--- config.mk ---
export PLATFORM = ihp-sg13g2
export DESIGN_NAME = pll_phase_ctrl_flat
export DESIGN_NICKNAME = d
export VERILOG_FILES = /design/src/rtl/pll_phase_ctrl_if.sv /design/src/rtl/pll_phase_ctrl.sv /design/src/flat_wrapper.sv
export SDC_FILE = /design/constraint.sdc
export NUM_CORES = 1
export LEC_CHECK = 0
export BUFFER_PORTS_ARGS = -buffer_cell sg13g2_buf_4
export CORE_MARGIN = 20
export CORE_UTILIZATION = 53
export DETAILED_ROUTE_END_ITERATION = 7
export PLACE_DENSITY = 0.77
export SYNTH_ARGS = -nofsm -noshare
export SYNTH_HDL_FRONTEND = slang
export SYNTH_SLANG_ARGS = --single-unit
--- constraint.sdc ---
create_clock -name clk -period 1.2 [get_ports clk]
set_input_delay 0.06 -clock clk [delete_from_list [all_inputs] [get_ports clk]]
set_output_delay 0.06 -clock clk [all_outputs]
set_load 0.005 [all_outputs]
--- src/rtl/pll_phase_ctrl_if.sv ---
// -----------------------------------------------------------------------------
// pll_phase_ctrl_if
//   Host-side bus of the PLL phase sequencer. It carries the phase-step request
//   handshake, the completion and rejection pulses, lock status, and the
//   read-back of the tracked per-output phase positions.
//
//   Signals (driver shown as master -> slave unless noted)
//     req_valid  m->s  1      phase-step request
//     req_ready  s->m  1      request can be taken (IDLE with lock)
//     req_sel    m->s  2      output index to shift
//     req_dir    m->s  1      0 = delay (+1/step), 1 = advance (-1/step)
//     req_steps  m->s  8      number of fine steps, 0 = no-op
//     rd_sel     m->s  2      output whose position is shown on phase_pos
//     phase_pos  s->m  POS_W  current position of rd_sel output
//     done       s->m  1      1-cycle pulse, request finished
//     err        s->m  1      1-cycle pulse, request rejected or aborted
//     locked     s->m  1      filtered PLL lock
//     lock_lost  s->m  1      sticky, lock fell since last accepted request
// -----------------------------------------------------------------------------
interface pll_phase_ctrl_if #(
   parameter int POS_W = 3
);
   logic             req_valid;
   logic             req_ready;
   logic [1:0]       req_sel;
   logic             req_dir;
   logic [7:0]       req_steps;
   logic [1:0]       rd_sel;
   logic [POS_W-1:0] phase_pos;
   logic             done;
   logic             err;
   logic             locked;
   logic             lock_lost;

   modport master (
      output req_valid, req_sel, req_dir, req_steps, rd_sel,
      input  req_ready, phase_pos, done, err, locked, lock_lost
   );

   modport slave (
      input  req_valid, req_sel, req_dir, req_steps, rd_sel,
      output req_ready, phase_pos, done, err, locked, lock_lost
   );
endinterface

--- src/rtl/pll_phase_ctrl.sv ---
// -----------------------------------------------------------------------------
// pll_phase_ctrl
//   Sequencer beside an ECP5 EHXPLLL. It drives the dynamic phase-shift pins
//   (PHASESEL/PHASEDIR/PHASESTEP/PHASELOADREG), filters the PLL LOCK signal,
//   pulses the PLL reset when lock does not arrive in time, and keeps a
//   per-output fine-phase position (modulo STEPS_PER_VCO) for up to four
//   outputs so capture clocks can be trimmed at run time.
//
//   Ports
//     clk           in   1   system clock (PLL CLKI domain)
//     rst           in   1   synchronous, active-high reset
//     bus           slave    request / status bus, see pll_phase_ctrl_if
//     pll_lock      in   1   raw PLL LOCK, asynchronous
//     phasesel      out  2   PLL PHASESEL
//     phasedir      out  1   PLL PHASEDIR
//     phasestep     out  1   PLL PHASESTEP
//     phaseloadreg  out  1   PLL PHASELOADREG, held 0
//     pll_rst       out  1   PLL RST
//
//   Request latency: SETUP_CYC + N*(PULSE_CYC+HOLD_CYC) + 1 cycles to done.
// -----------------------------------------------------------------------------
module pll_phase_ctrl #(
   parameter int NUM_OUT       = 4,
   parameter int STEPS_PER_VCO = 8,
   parameter int SETUP_CYC     = 2,
   parameter int PULSE_CYC     = 4,
   parameter int HOLD_CYC      = 4,
   parameter int LOCK_FILT     = 16,
   parameter int LOCK_TIMEOUT  = 65535,
   parameter int RST_CYC       = 32
) (
   input  logic            clk,
   input  logic            rst,
   pll_phase_ctrl_if.slave bus,
   input  logic            pll_lock,
   output logic [1:0]      phasesel,
   output logic            phasedir,
   output logic            phasestep,
   output logic            phaseloadreg,
   output logic            pll_rst
);

   localparam int POS_W   = $clog2(STEPS_PER_VCO);
   localparam int LF_W    = $clog2(LOCK_FILT + 1);
   localparam int MAX_A   = (LOCK_TIMEOUT > RST_CYC) ? LOCK_TIMEOUT : RST_CYC;
   localparam int MAX_B   = (SETUP_CYC > PULSE_CYC) ? SETUP_CYC : PULSE_CYC;
   localparam int MAX_C   = (MAX_B > HOLD_CYC) ? MAX_B : HOLD_CYC;
   localparam int CNT_MAX = (MAX_A > MAX_C) ? MAX_A : MAX_C;
   localparam int CNT_W   = $clog2(CNT_MAX + 1);

   localparam logic [2:0]       NUM_OUT_L = 3'(NUM_OUT);
   localparam logic [POS_W-1:0] POS_LAST  = POS_W'(STEPS_PER_VCO - 1);

   typedef enum logic [2:0] {
      S_PLL_RESET,
      S_WAIT_LOCK,
      S_IDLE,
      S_SETUP,
      S_STEP_HI,
      S_HOLD
   } state_t;

   state_t            state_q, state_d;
   logic [CNT_W-1:0]  cnt_q, cnt_d;

   // Latched request
   logic [1:0]        sel_q;
   logic              dir_q;
   logic [7:0]        remaining_q;

   // Phase position per output; only entries below NUM_OUT are ever written
   logic [POS_W-1:0]  pos_q [4];

   // Lock synchroniser and filter
   logic              lock_s1, lock_s2;
   logic [LF_W-1:0]   lock_cnt_q;
   logic              locked;
   logic              locked_q;
   logic              lock_lost_q;

   logic              done_q, err_q;

   // Decode strobes from the next-state logic
   logic              accept;
   logic              step_end;
   logic              done_d, err_d;
   logic              sel_ok;
   logic              abort;
   logic              in_seq;

   // One fine step of an output position, wrapping modulo STEPS_PER_VCO.
   function automatic logic [POS_W-1:0] wrap_step(input logic [POS_W-1:0] p,
                                                  input logic             adv);
      if (adv) return (p == '0) ? POS_LAST : p - POS_W'(1);
      else     return (p == POS_LAST) ? '0 : p + POS_W'(1);
   endfunction

   assign locked = (lock_cnt_q == LF_W'(LOCK_FILT));
   assign sel_ok = ({1'b0, bus.req_sel} < NUM_OUT_L);
   // Lock lost at any point since this request was accepted ends the sequence
   // after the step in flight; lock_lost covers a glitch that has recovered.
   assign abort  = !locked || lock_lost_q;
   assign in_seq = (state_q == S_SETUP) || (state_q == S_STEP_HI) || (state_q == S_HOLD);

   // ---------------------------------------------------------------------------
   // Next-state and strobe decode
   // ---------------------------------------------------------------------------
   always_comb begin
      // NOTE: every signal written here gets a default first, so no path can
      // leave one unassigned and infer a latch.
      state_d  = state_q;
      cnt_d    = cnt_q + CNT_W'(1);
      accept   = 1'b0;
      step_end = 1'b0;
      done_d   = 1'b0;
      err_d    = 1'b0;

      case (state_q)
         S_PLL_RESET: begin
            if (cnt_q == CNT_W'(RST_CYC - 1)) begin
               state_d = S_WAIT_LOCK;
               cnt_d   = '0;
            end
         end

         S_WAIT_LOCK: begin
            if (locked) begin
               state_d = S_IDLE;
               cnt_d   = '0;
            end else if (cnt_q == CNT_W'(LOCK_TIMEOUT - 1)) begin
               state_d = S_PLL_RESET;
               cnt_d   = '0;
            end
         end

         S_IDLE: begin
            cnt_d = '0;
            if (!locked) begin
               state_d = S_WAIT_LOCK;
            end else if (bus.req_valid) begin
               // Output index is validated before the step count.
               if (!sel_ok) begin
                  err_d = 1'b1;
               end else if (bus.req_steps == '0) begin
                  done_d = 1'b1;
               end else begin
                  accept  = 1'b1;
                  state_d = S_SETUP;
               end
            end
         end

         S_SETUP: begin
            if (cnt_q == CNT_W'(SETUP_CYC - 1)) begin
               cnt_d = '0;
               if (abort) begin
                  err_d   = 1'b1;
                  state_d = S_WAIT_LOCK;
               end else begin
                  state_d = S_STEP_HI;
               end
            end
         end

         S_STEP_HI: begin
            // A started pulse always runs to full width and its hold time.
            if (cnt_q == CNT_W'(PULSE_CYC - 1)) begin
               cnt_d    = '0;
               step_end = 1'b1;
               state_d  = S_HOLD;
            end
         end

         S_HOLD: begin
            if (cnt_q == CNT_W'(HOLD_CYC - 1)) begin
               cnt_d = '0;
               if (abort) begin
                  err_d   = 1'b1;
                  state_d = S_WAIT_LOCK;
               end else if (remaining_q == '0) begin
                  done_d  = 1'b1;
                  state_d = S_IDLE;
               end else begin
                  // Further steps skip SETUP: SEL/DIR are already stable.
                  state_d = S_STEP_HI;
               end
            end
         end

         default: begin
            state_d = S_PLL_RESET;
            cnt_d   = '0;
         end
      endcase
   end

   // ---------------------------------------------------------------------------
   // State register
   // ---------------------------------------------------------------------------
   always_ff @(posedge clk) begin
      // NOTE: non-blocking assignments, so every register samples the values
      // from before the edge regardless of statement order.
      if (rst) begin
         state_q <= S_PLL_RESET;
         cnt_q   <= '0;
      end else begin
         state_q <= state_d;
         cnt_q   <= cnt_d;
      end
   end

   // ---------------------------------------------------------------------------
   // Lock synchroniser, filter and loss flag
   // ---------------------------------------------------------------------------
   always_ff @(posedge clk) begin
      if (rst) begin
         lock_s1     <= 1'b0;
         lock_s2     <= 1'b0;
         lock_cnt_q  <= '0;
         locked_q    <= 1'b0;
         lock_lost_q <= 1'b0;
      end else begin
         lock_s1  <= pll_lock;
         lock_s2  <= lock_s1;
         locked_q <= locked;
         // Any synced low cycle restarts the filter; count saturates at LOCK_FILT.
         if (!lock_s2) begin
            lock_cnt_q <= '0;
         end else if (!locked) begin
            lock_cnt_q <= lock_cnt_q + LF_W'(1);
         end
         // An accept needs locked=1, so it can never coincide with a fall.
         if (accept) begin
            lock_lost_q <= 1'b0;
         end else if (locked_q && !locked) begin
            lock_lost_q <= 1'b1;
         end
      end
   end

   // ---------------------------------------------------------------------------
   // Request latch, position table, result pulses
   // ---------------------------------------------------------------------------
   always_ff @(posedge clk) begin
      if (rst) begin
         sel_q       <= '0;
         dir_q       <= 1'b0;
         remaining_q <= '0;
         done_q      <= 1'b0;
         err_q       <= 1'b0;
         // NOTE: the position table is plain flops and must read 0 after reset,
         // so it is cleared along with the rest of the state.
         for (int i = 0; i < 4; i++) begin
            pos_q[i] <= '0;
         end
      end else begin
         done_q <= done_d;
         err_q  <= err_d;
         if (accept) begin
            sel_q       <= bus.req_sel;
            dir_q       <= bus.req_dir;
            remaining_q <= bus.req_steps;
         end
         // The position moves when the step pulse ends, so an aborted
         // sequence still reports every step the PLL actually took.
         if (step_end) begin
            remaining_q  <= remaining_q - 8'd1;
            pos_q[sel_q] <= wrap_step(pos_q[sel_q], dir_q);
         end
      end
   end

   // ---------------------------------------------------------------------------
   // Outputs
   // ---------------------------------------------------------------------------
   assign phasestep    = (state_q == S_STEP_HI);
   assign phasesel     = in_seq ? sel_q : 2'b00;
   assign phasedir     = in_seq & dir_q;
   assign phaseloadreg = 1'b0;
   assign pll_rst      = (state_q == S_PLL_RESET);

   assign bus.req_ready = (state_q == S_IDLE) && locked;
   assign bus.done      = done_q;
   assign bus.err       = err_q;
   assign bus.locked    = locked;
   assign bus.lock_lost = lock_lost_q;
   assign bus.phase_pos = ({1'b0, bus.rd_sel} < NUM_OUT_L) ? pos_q[bus.rd_sel] : '0;

endmodule

--- src/flat_wrapper.sv ---
// flat-port wrapper written by rule: the top's interface ports become plain ports
module pll_phase_ctrl_flat 
#(
   parameter int NUM_OUT       = 4,
   parameter int STEPS_PER_VCO = 8,
   parameter int SETUP_CYC     = 2,
   parameter int PULSE_CYC     = 4,
   parameter int HOLD_CYC      = 4,
   parameter int LOCK_FILT     = 16,
   parameter int LOCK_TIMEOUT  = 65535,
   parameter int RST_CYC       = 32
)
  (clk, rst, pll_lock, phasesel, phasedir, phasestep, phaseloadreg, pll_rst, bus_req_valid, bus_req_sel, bus_req_dir, bus_req_steps, bus_rd_sel, bus_req_ready, bus_phase_pos, bus_done, bus_err, bus_locked, bus_lock_lost);
  pll_phase_ctrl_if #(.POS_W(3)) bus_i ();
  input  logic clk;
  input  logic rst;
  input  logic pll_lock;
  output logic [1:0] phasesel;
  output logic phasedir;
  output logic phasestep;
  output logic phaseloadreg;
  output logic pll_rst;
  input wire logic [$bits(bus_i.req_valid)-1:0] bus_req_valid;
  input wire logic [$bits(bus_i.req_sel)-1:0] bus_req_sel;
  input wire logic [$bits(bus_i.req_dir)-1:0] bus_req_dir;
  input wire logic [$bits(bus_i.req_steps)-1:0] bus_req_steps;
  input wire logic [$bits(bus_i.rd_sel)-1:0] bus_rd_sel;
  output wire logic [$bits(bus_i.req_ready)-1:0] bus_req_ready;
  output wire logic [$bits(bus_i.phase_pos)-1:0] bus_phase_pos;
  output wire logic [$bits(bus_i.done)-1:0] bus_done;
  output wire logic [$bits(bus_i.err)-1:0] bus_err;
  output wire logic [$bits(bus_i.locked)-1:0] bus_locked;
  output wire logic [$bits(bus_i.lock_lost)-1:0] bus_lock_lost;
  assign bus_i.req_valid = bus_req_valid;
  assign bus_i.req_sel = bus_req_sel;
  assign bus_i.req_dir = bus_req_dir;
  assign bus_i.req_steps = bus_req_steps;
  assign bus_i.rd_sel = bus_rd_sel;
  assign bus_req_ready = bus_i.req_ready;
  assign bus_phase_pos = bus_i.phase_pos;
  assign bus_done = bus_i.done;
  assign bus_err = bus_i.err;
  assign bus_locked = bus_i.locked;
  assign bus_lock_lost = bus_i.lock_lost;
  pll_phase_ctrl #(.NUM_OUT(NUM_OUT), .STEPS_PER_VCO(STEPS_PER_VCO), .SETUP_CYC(SETUP_CYC), .PULSE_CYC(PULSE_CYC), .HOLD_CYC(HOLD_CYC), .LOCK_FILT(LOCK_FILT), .LOCK_TIMEOUT(LOCK_TIMEOUT), .RST_CYC(RST_CYC)) u_core (.clk(clk), .rst(rst), .bus(bus_i), .pll_lock(pll_lock), .phasesel(phasesel), .phasedir(phasedir), .phasestep(phasestep), .phaseloadreg(phaseloadreg), .pll_rst(pll_rst));
endmodule
Yosys cells after proc, flatten, opt, wreduce, memory -nomap -nowiden. Memories as Yosys holds them, arrays and structs flattened. A register that Yosys moved wholly into a read port is not among the register bits. Index checks and enable logic that the tools add are counted.

Bitwise gates (word level): 2. Equality and inequality tests: 18. Multiplexer cells: 54. Add/subtract/negate cells: 5. Reduce and logical (&&, ||, !) cells: 16.

Operators by type and width (count): $mux 16 (5); $pmux 16 s4 (1); $mux 3 (18); $mux 1 (21); $pmux 3 s6 (1); $add 16x1->16 const B (1); $eq 16x1->1 const B (1); $eq 16x16->1 const B (1); $eq 16x2->1 const B (1); $eq 16x5->1 const B (1); $logic_not 8->1 (2); $mux 8 (2); $eq 3x3->1 const B (3); $mux 2 (4); $sub 8x1->8 const B (1); $reduce_and 7->1 (1); $eq 3x2->1 const B (2); $logic_not 3->1 (2); $ne 3x3->1 const B (2); $reduce_or 2->1 (3); $add 5x1->5 const B (1); $eq 5x5->1 const B (1); $ne 2x1->1 const B (2); $ne 2x2->1 const B (2); 12 further kinds (16).

Register bits: 41. Input bits: 17. Memory bits (writable): 12. Memories: 1. Output and inout bits: 14. Logic and storage cells: 108.

Memory list: u_core.pos_q (depth 4, bits a word 3, read ports 2, clocked after memory_dff 1, wr ports 4, line pll_phase_ctrl.sv:72) `logic [POS_W-1:0] pos_q [4];`.

Longest topological paths before layout. Gate-level depths: netlist of the first run.

Depth after elaboration: 8. Mapped depth: 9. Depth with buffers taken out: 7.

Worst setup path before layout of the first run. No wires, ideal clock.

Path type: register to register. Start: register u_core.lock_cnt_q[0]. End: register u_core.remaining_q[0]. Path buffers: 1. Clock period less this slack: 1.327 ns. Data arrival time: 1.203 ns. Cell stages (with the launch flop): 8. Required time: 1.076 ns. Slack: -0.127 ns. Cell sequence: dfrbpq_1 -> nand2b_1 -> or4_1 -> buf_4 -> nor4_2 -> nor2_2 -> a221oi_1 -> nor2_1.

Cells in the longest elaborated chain, start to end: 4.

RTL lines: from (decl) (line pll_phase_ctrl.sv:76) `logic [LF_W-1:0] lock_cnt_q;`; from (signal assigned) (line pll_phase_ctrl.sv:230) `lock_cnt_q <= lock_cnt_q + LF_W'(1);`; $eq 5x5->1 (line pll_phase_ctrl.sv:98) `assign locked = (lock_cnt_q == LF_W'(LOCK_FILT));`; $mux 1 (line pll_phase_ctrl.sv:138) `if (!locked) begin`; $mux 1 (line pll_phase_ctrl.sv:118) `case (state_q)`; $reduce_bool 2->1 (no line); to (signal assigned) (line pll_phase_ctrl.sv:262) `remaining_q <= bus.req_steps;`; to (signal assigned) (line pll_phase_ctrl.sv:267) `remaining_q <= remaining_q - 8'd1;`; to (decl) (line pll_phase_ctrl.sv:69) `logic [7:0] remaining_q;`.

No other way between the ends. A chain may end at the register's enable or synchronous reset.

Final worst setup path of the first run.
Start: register u_core.lock_cnt_q[0]. End: register u_core.remaining_q[2].

Same word-level chain as after synthesis.

==> results.txt, run 1 <==
Worst Path Required: 1300 ps
Final WL: 10.7 mm
P_leak: 206 nW
Worst-path fanout max: 8
Share of layout cells above drive strength 1: 25.2%
RD Place Congestion: 0.485
Die area: 0.0204 mm^2
Synth warn: 1
Antenna violations before repair: 0
Initial drt markers: 146
Main synth FF type: dfrbpq_1
Status: complete, but fails checks
GRT Overall Usage: 7.32%
First-pass GRT wire length: 17.0 mm
Clock Latency Late Sink: 230 ps
Post-layout minimum cycle time: 1280 ps
#FFs+latches synth: 55
Hpwl dp: 8.16 mm
# clock sinks: 55
Clk root buf: buf_4
Worst hold stages: 3
WL per Instance: 21.3 um
Die W: 143 um
Tot Pwr: 3.34 mW
Synthesized area per cell: 17.1 um^2
GR Overflow Total: 0
Number of I/O pins: 31
CTS tree: done
Area occupied by multi-input gates: 0.00283 mm^2
Routed vias/inst: 5.58
CTS Buf Count: 9
Fin cells: 503
Max Clk Rate: 782 MHz
Period utilization: 107%
Layout Skew: 7.54 ps
Max Cap Viol: 0
Setup Viol. Count Final: 40
Design area: 0.00757 mm^2
Fill cells: 431
CTS Buffer Depth: 2
Die height: 143 um
Tap Count: 0
RSZ-0062 raised after global routing: true
Gate Count Post-Synth: 327
Failing checks: setup timing
Drt first pass iters: 4
FF/Latch Area: 0.00271 mm^2
Vias: 2,806
Critical Path End Type: flop
Core area: 0.0100 mm^2
PortBufs: 29
Hold WC Path Type: input pin to flop
Worst r2r path cells: 7
Diodes inserted: 0
PwrDens: 441 mW/mm^2
Slew margin rel.: 90.3%
Placed insts: 475
Worst vdd ir: 4.69 mV
Row count: 26
Crit Path Class: flop to flop
Arrival @ worst endpoint: 1380 ps
Final Max Slew Viols: 0
Max-fanout violation count: 0
DP Area: 0.00688 mm^2
H-tree depth: 3
Post-synth cell types: 36
Initial Utilization: 55.7%
Util after Layout: 75.4%
Drt drc: 0
Nets: 517
Least-Margin Pin Slew: 243 ps
Mapped cell area: 0.00560 mm^2
Post-route ant nets: 0
Final worst slack: -78.9 ps
Clock-pin slew on the worst setup and hold paths: 50 ps
Seq/Total Area, Yosys: 48.2%
Largest net degree at the start of global routing: 9
Vias in the first global route: 2,842
Area Growth Syn to Fin: 35.3%
Min Hold Slack: 52.9 ps
Final hold viol count: 0
Crit path launch type: flop
final timing paths:
check,endpoint,slack (ps),start
hold / removal,u_core.remaining_q[3],50,bus_req_steps[3]
hold reg to reg,u_core.lock_s2,280,u_core.lock_s1
setup reg to reg,u_core.remaining_q[2],-80,u_core.lock_cnt_q[0]
setup / recovery,u_core.remaining_q[2],-80,u_core.lock_cnt_q[0]
sequential cells by signal (all words and copies together), names as in the netlist, named ones only:
register	flops
u_core.bus.err	1
u_core.bus.done	1
u_core.pos_q	12
u_core.lock_cnt_q	5
u_core.locked_q	1
u_core.state_q	3
u_core.sel_q	2
u_core.remaining_q	8
u_core.dir_q	1
u_core.bus.lock_lost	1
u_core.cnt_q	16
u_core.lock_s2	1
u_core.lock_s1	1
synth_stat cells, drive strengths merged (4+ instances only):
cell type | instances | share of area [%]
dfrbpq | 55 | 48
nor2 | 33 | 4.3
o21ai | 31 | 5.0
a21oi | 23 | 3.7
nor2b | 20 | 3.2
nand2 | 17 | 2.2
nor3 | 15 | 2.4
buf | 14 | 3.4
nand3 | 14 | 2.3
xor2 | 13 | 3.4
inv | 11 | 1.1
nand2b | 11 | 1.8
nand3b | 10 | 2.3
a22oi | 8 | 1.6
nor4 | 8 | 2.1
xnor2 | 8 | 2.1
mux4 | 6 | 4.1
and2 | 4 | 0.65
mux2 | 4 | 1.3
nand4 | 4 | 0.78
or4 | 4 | 1.1
timing repair:
item	4_1_cts	5_1_grt
hold buffers	4	1
pin swaps	39	15
endpoints found under the hold margin	4	1
setup buffers	11	5
gates resized for setup	47	30
endpoints found under the setup margin	45	53
worst max-delay path, cell delays in order (launching register included):
cell	delay, ps
dfrbpq_2	190
nand2b_1	80
or4_1	230
nor4_2	250
buf_8	150
buf_2	90
a22oi_1	80
o21ai_1	90
cell usage in the layout (no fill, tap or decap), types with 3 or more instances in the layout:
cell and n:
xnor2_1 8, nand3b_1 10, dlygate4sd3_1 5, nand2_2 6
dfrbpq_2 8, a21oi_1 15, buf_2 18, mux2_1 4
a22oi_1 8, mux4_1 6, nand4_1 4, xor2_1 13
nand3_1 14, buf_1 58, a21oi_2 8, and2_1 4
nor2_1 18, buf_8 12, nor4_2 6, o21ai_1 31
nand2_1 11, nor2_2 15, nor2b_2 4, dfrbpq_1 47
buf_4 42, nand2b_1 11, or2_1 3, nor3_1 11
tiehi 55, inv_1 11, nor2b_1 16, nor3_2 4
through the flow:
stage | setup WS (ps) | TNS, ps
6_report | -78.9 | -2000
5_1_grt | -169 | -5630
4_1_cts | -73.7 | -1470
3_5_place_dp | -101 | -1910
3_3_place_gp | -60.2 | -785
2_1_floorplan | -108 | -1720
logic make-up after synthesis:
kind of cell | after synthesis | synth area share [%]
other | 2 | 0.259
multiplexers | 10 | 5.38
flip-flops | 55 | 48.2
buffers and inverters | 25 | 4.51
AO/OA/AOI/OAI | 65 | 11.1
AND/OR/NAND/NOR | 149 | 25.2
XOR/XNOR | 21 | 5.45
metal layers:
| metal | global-route usage, % | routed length [um] | vias up |
|---|---|---|---|
| Metal5 | 0 | 0 | - |
| Metal4 | 0 | 424 | 0 |
| Metal2 | 19.3 | 5770 | 1232 |
| Metal3 | 11.0 | 4510 | 74 |
| Metal1 | - | - | 1500 |
power breakdown:
part / switching, mW / internal [mW]
sequential: 0.00578 / 2.48
combinational: 0.0745 / 0.0758
clock: 0.386 / 0.317
total: 0.466 / 2.87
final cells by class:
type | count | area share (%)
flip-flops and latches | 55 | 35.8
clock buffers | 13 | 2.11
clock inverters | 1 | 0.0719
tie cells | 56 | 5.37
multi-input cells | 245 | 37.3
inverters | 11 | 0.863
repair buffers | 122 | 18.5
No activity file was read; power rests on OpenSTA's default activity.
==> run 2, diff against run 1 <==
TNS_END_PERCENT = 5   (was not set)
==> results.txt, run 2 (synthesized netlist as in run 1, its figures left out) <==
Fill cells: 484
Routed vias/inst: 5.58
Die W: 143 um
Max Clk Rate: 769 MHz
Worst R2R End: u_core.remaining_q[3]
First-pass GRT wire length: 17.3 mm
GR Overflow Total: 0
Biggest regs: u_core.cnt_q x16, u_core.pos_q x12, u_core.remaining_q x8
Post-route ant nets: 0
Max Cap Viol: 0
Biggest register: u_core.cnt_q
Nets: 514
CTS Buffer Depth: 2
Sequential Power Share: 73.9%
Placed insts: 475
Vias in the first global route: 2,880
Die height: 143 um
Layout Skew: 7.68 ps
Post-layout minimum cycle time: 1300 ps
Least-Margin Pin Slew: 256 ps
Final worst slack: -100 ps
Hold WC Path Type: input pin to flop
Core area: 0.0100 mm^2
Largest net degree at the start of global routing: 9
Clock share of power: 21.8%
Worst r2r path cells: 7
Hpwl dp: 8.52 mm
Reg2reg start: u_core.cnt_q[11]
Fin cells: 502
Max FFs per register: 16
CTS tree: done
Crit path launch type: flop
Clock Latency Late Sink: 230 ps
Area occupied by multi-input gates: 0.00277 mm^2
Final hold viol count: 0
Initial Utilization: 55.7%
RD Place Congestion: 0.478
P_leak: 205 nW
Worst Path Required: 1300 ps
Final WL: 11.0 mm
Tap Count: 0
PortBufs: 29
Highest-count cells in the layout ignoring fill and taps: 63 x buf_1, 55 x tiehi, 45 x dfrbpq_1, 42 x buf_4, 31 x o21ai_1
Clock-pin slew on the worst setup and hold paths: 50 ps
Util after Layout: 73.8%
WL per Instance: 21.9 um
Total internal power: 2.89 mW
Setup Viol. Count Final: 37
Die area: 0.0204 mm^2
Worst hold start: bus_req_steps[2]
Clk root buf: buf_4
Arrival @ worst endpoint: 1400 ps
Reg2reg setup slack: -100 ps
Share of layout cells above drive strength 1: 21.1%
Worst hold stages: 3
Drt drc: 0
Worst-path fanout max: 7
PwrDens: 453 mW/mm^2
H-tree depth: 3
Failing checks: setup timing
RSZ-0062 raised after global routing: true
# clock sinks: 55
Area Growth Syn to Fin: 32.6%
Row count: 26
Comb power frac: 4.4%
Min Hold Slack: 53.4 ps
FF/Latch Area: 0.00271 mm^2
Crit Path Class: flop to flop
Final Max Slew Viols: 0
Worst vdd ir: 5.09 mV
Status: complete, but fails checks
Most common cell after layout, fill and taps aside: buf_1
Vias: 2,799
Antenna violations before repair: 0
Diodes inserted: 0
Sw Share: 14.1%
Period utilization: 108%
Psw: 0.473 mW
GRT Overall Usage: 7.50%
CTS Buf Count: 9
Max-fanout violation count: 0
Critical Path End Type: flop
Number of I/O pins: 31
Slew margin rel.: 89.8%
Initial drt markers: 186
Hold Crit Endpoint: u_core.remaining_q[2]
Drt first pass iters: 4
-- run 2: cell types whose count changed in the layout (fill, tap and decap cells not counted), moves of 2 or more --
| cell | before | now |
|---|---|---|
| buf_1 | 58 | 63 |
| nand2_1 | 11 | 15 |
| nor2_1 | 18 | 30 |
| dfrbpq_2 | 8 | 10 |
| a21oi_1 | 15 | 19 |
| a21oi_2 | 8 | 4 |
| buf_8 | 12 | 7 |
| dfrbpq_1 | 47 | 45 |
| nor2_2 | 15 | 3 |
| nand2_2 | 6 | 2 |
-- run 2: metrics by stage --
stage	setup WS [ps]	TNS [ps]	area, um^2	power [mW]
5_1_grt	-186	-5640	7420	3.47
6_report	-100	-2130	7420	3.36
3_5_place_dp	-126	-2970	6860	2.65
3_3_place_gp	-92.2	-1940	6860	2.65
4_1_cts	-81.7	-1940	7290	3.38
2_1_floorplan	-109	-2180	5990	2.59
-- run 2: worst max path at each step --
stage	startpoint	to	slack (ps)	cells after the start
after global routing	u_core.cnt_q[11]	u_core.state_q[0]	-190	8
after floorplan	u_core.lock_cnt_q[0]	u_core.remaining_q[6]	-110	7
final	u_core.cnt_q[11]	u_core.remaining_q[3]	-100	7
after CTS	u_core.cnt_q[14]	u_core.remaining_q[0]	-80	7
after detailed placement	flop	u_core.pos_q[0][2]	-130	6
after global placement	u_core.cnt_q[7]	u_core.remaining_q[4]	-90	6
-- run 2: cell type report --
| class | count | share of cell area (%) |
|---|---|---|
| clock buffers | 15 | 2.35 |
| clock inverters | 1 | 0.0734 |
| inverters | 11 | 0.807 |
| multi-input cells | 245 | 37.3 |
| flip-flops and latches | 55 | 36.6 |
| tie cells | 56 | 5.48 |
| repair buffers | 119 | 17.4 |
-- run 2: layer usage --
metal | routed length (um) | GRT usage [%] | up-vias
Metal2 | 5940 | 19.4 | 1233
Metal1 | - | - | 1494
Metal3 | 4610 | 11.4 | 70
Metal5 | 12 | 0 | -
Metal4 | 437 | 0.255 | 2
-- run 2: timing repair --
action,in CTS,in global routing
resized for setup,33,18
pin swaps,29,23
hold buffers,3,2
hold endpoints to repair,3,4
setup buffers,4,3
endpoints found under the setup margin,45,51
-- run 2: power groups by stage --
| stage | Combinational (mW) | Clock [mW] | Sequential [mW] |
|---|---|---|---|
| final | 0.147 | 0.732 | 2.48 |
| after global routing | 0.160 | 0.830 | 2.48 |
| after CTS | 0.135 | 0.761 | 2.48 |
| after detailed placement | 0.127 | 0 | 2.52 |
| after global placement | 0.126 | 0 | 2.52 |
| after floorplan | 0.0700 | 0 | 2.52 |
-- run 2: worst max-delay path, cell delays in order (launching register included) --
cell,delay (ps)
dfrbpq_2,200
nor4_2,160
and4_1,210
and4_2,240
buf_8,110
nor2b_2,110
o21ai_1,90
o21ai_1,50
==> run 3, diff against run 2 <==
CORE_UTILIZATION = 55   (was 53)
clock period = 1.7 ns   (was 1.2 ns; I/O delays follow)
==> results.txt, run 3 (synthesized netlist as in run 1, its figures left out) <==
Critical Path End Type: flop
Initial Utilization: 59.0%
Die height: 141 um
Max FFs per register: 16
Worst hold stages: 3
Initial drt markers: 128
Drt first pass iters: 4
Vias: 2,537
Max Clk Rate: 657 MHz
Reg2reg start: u_core.cnt_q[8]
Layout Skew: 4.34 ps
# clock sinks: 55
Fin cells: 427
Util after Layout: 69.0%
P_leak: 216 nW
Hold WC Path Type: input pin to flop
CP Launch Point: u_core.cnt_q[8]
Max Cap Viol: 0
Final hold viol count: 0
Crit path launch type: flop
Least-Margin Pin Slew: 365 ps
Core area: 0.00948 mm^2
Total negative setup slack: 0 ps
CTS tree: done
Highest-count cells in the layout ignoring fill and taps: 55 x dfrbpq_1, 55 x tiehi, 38 x buf_4, 32 x nor2_1, 31 x o21ai_1
Largest net degree at the start of global routing: 9
Clk root buf: buf_4
RSZ-0062 raised after global routing: false
CTS Buf Count: 9
Tap Count: 0
GR Overflow Total: 0
Number of I/O pins: 31
Crit Path Class: flop to flop
Diodes inserted: 0
Post-layout minimum cycle time: 1520 ps
Routed vias/inst: 5.94
Worst Path Required: 1810 ps
Slew margin rel.: 85.4%
Max-fanout violation count: 0
Reg2reg setup slack: 180 ps
Worst-path fanout max: 7
RD Place Congestion: 0.504
Row count: 25
Share of layout cells above drive strength 1: 11.2%
WL per Instance: 22.2 um
Worst R2R End: u_core.remaining_q[2]
Placed insts: 413
H-tree depth: 3
PwrDens: 352 mW/mm^2
Biggest register: u_core.cnt_q
Area Growth Syn to Fin: 16.9%
Worst r2r path cells: 8
PortBufs: 29
Arrival @ worst endpoint: 1630 ps
Biggest regs: u_core.cnt_q x16, u_core.pos_q x12, u_core.remaining_q x8
CTS Buffer Depth: 2
Antenna violations before repair: 0
Setup Viol. Count Final: 0
Clock-pin slew on the worst setup and hold paths: 50 ps
Worst hold start: bus_req_dir
Fill cells: 459
Die W: 141 um
Nets: 445
Die area: 0.0198 mm^2
GRT Overall Usage: 6.83%
Hold Crit Endpoint: u_core.dir_q
Final WL: 9.48 mm
First-pass GRT wire length: 15.5 mm
Clock Latency Late Sink: 230 ps
Vias in the first global route: 2,652
Worst vdd ir: 3.50 mV
Drt drc: 0
Status: finished clean
Post-route ant nets: 0
Hpwl dp: 7.48 mm
Final Max Slew Viols: 0
Period utilization: 89.6%
## run 3: layer usage
| metal | part of all wire, % | wire length, um | global-route usage (%) | vias to the layer above |
|---|---|---|---|---|
| Metal5 | 0 | 0 | 0 | - |
| Metal4 | 2.5 | 236 | 0 | 0 |
| Metal3 | 45 | 4260 | 11.0 | 48 |
| Metal2 | 53 | 4980 | 17.0 | 1139 |
| Metal1 | - | - | - | 1350 |
## run 3: timing repair
| action | 4_1_cts | 5_1_grt |
|---|---|---|
| hold endpoints to repair | 2 | 0 |
| endpoints found under the setup margin | 0 | 8 |
| hold buffers | 2 | 0 |
| resized for setup | 0 | 0 |
| setup buffers | 0 | 2 |
## run 3: per-stage QoR
stage	hold WS (ps)	instance area, um^2	power [mW]	worst slack, ps
5_1_grt	14.2	6540	2.37	63.6
6_report	29.6	6540	2.30	177
3_5_place_dp	243	6360	1.86	127
4_1_cts	20.1	6530	2.32	110
2_1_floorplan	175	5990	1.83	373
3_3_place_gp	240	6360	1.86	164
## run 3: power by group
group / switching, mW / internal [mW]
registers: 0.00475 / 1.75
clock network: 0.262 / 0.197
logic: 0.0448 / 0.0441
total: 0.312 / 1.99
## run 3: final cells by class
| cell class | instances | area [um^2] | share of cell area (%) |
|---|---|---|---|
| clock buffer | 9 | 131 | 2.00 |
| clock inverter | 1 | 5.44 | 0.0832 |
| inverter | 11 | 59.9 | 0.915 |
| multi-input combinational | 245 | 2630 | 40.3 |
| sequential | 55 | 2690 | 41.2 |
| tie | 56 | 406 | 6.21 |
| timing repair buffer | 50 | 611 | 9.35 |
## run 3: critical path, cell delays in order, from the launching register on
cell and delay, ps:
dfrbpq_1 240, nor4_1 160, and4_1 230, and4_2 250, buf_2 130, buf_1 150
nor2b_1 130, o21ai_1 60, o21ai_1 40
## run 3: worst max path at each step
stage,cells after the start,endpoint,slack [ps]
global placement,8,u_core.cnt_q[15],160
floorplan,7,u_core.remaining_q[0],370
CTS,8,u_core.cnt_q[15],110
detailed placement,8,u_core.cnt_q[15],130
global route,8,u_core.remaining_q[2],60
finish,8,u_core.remaining_q[2],180
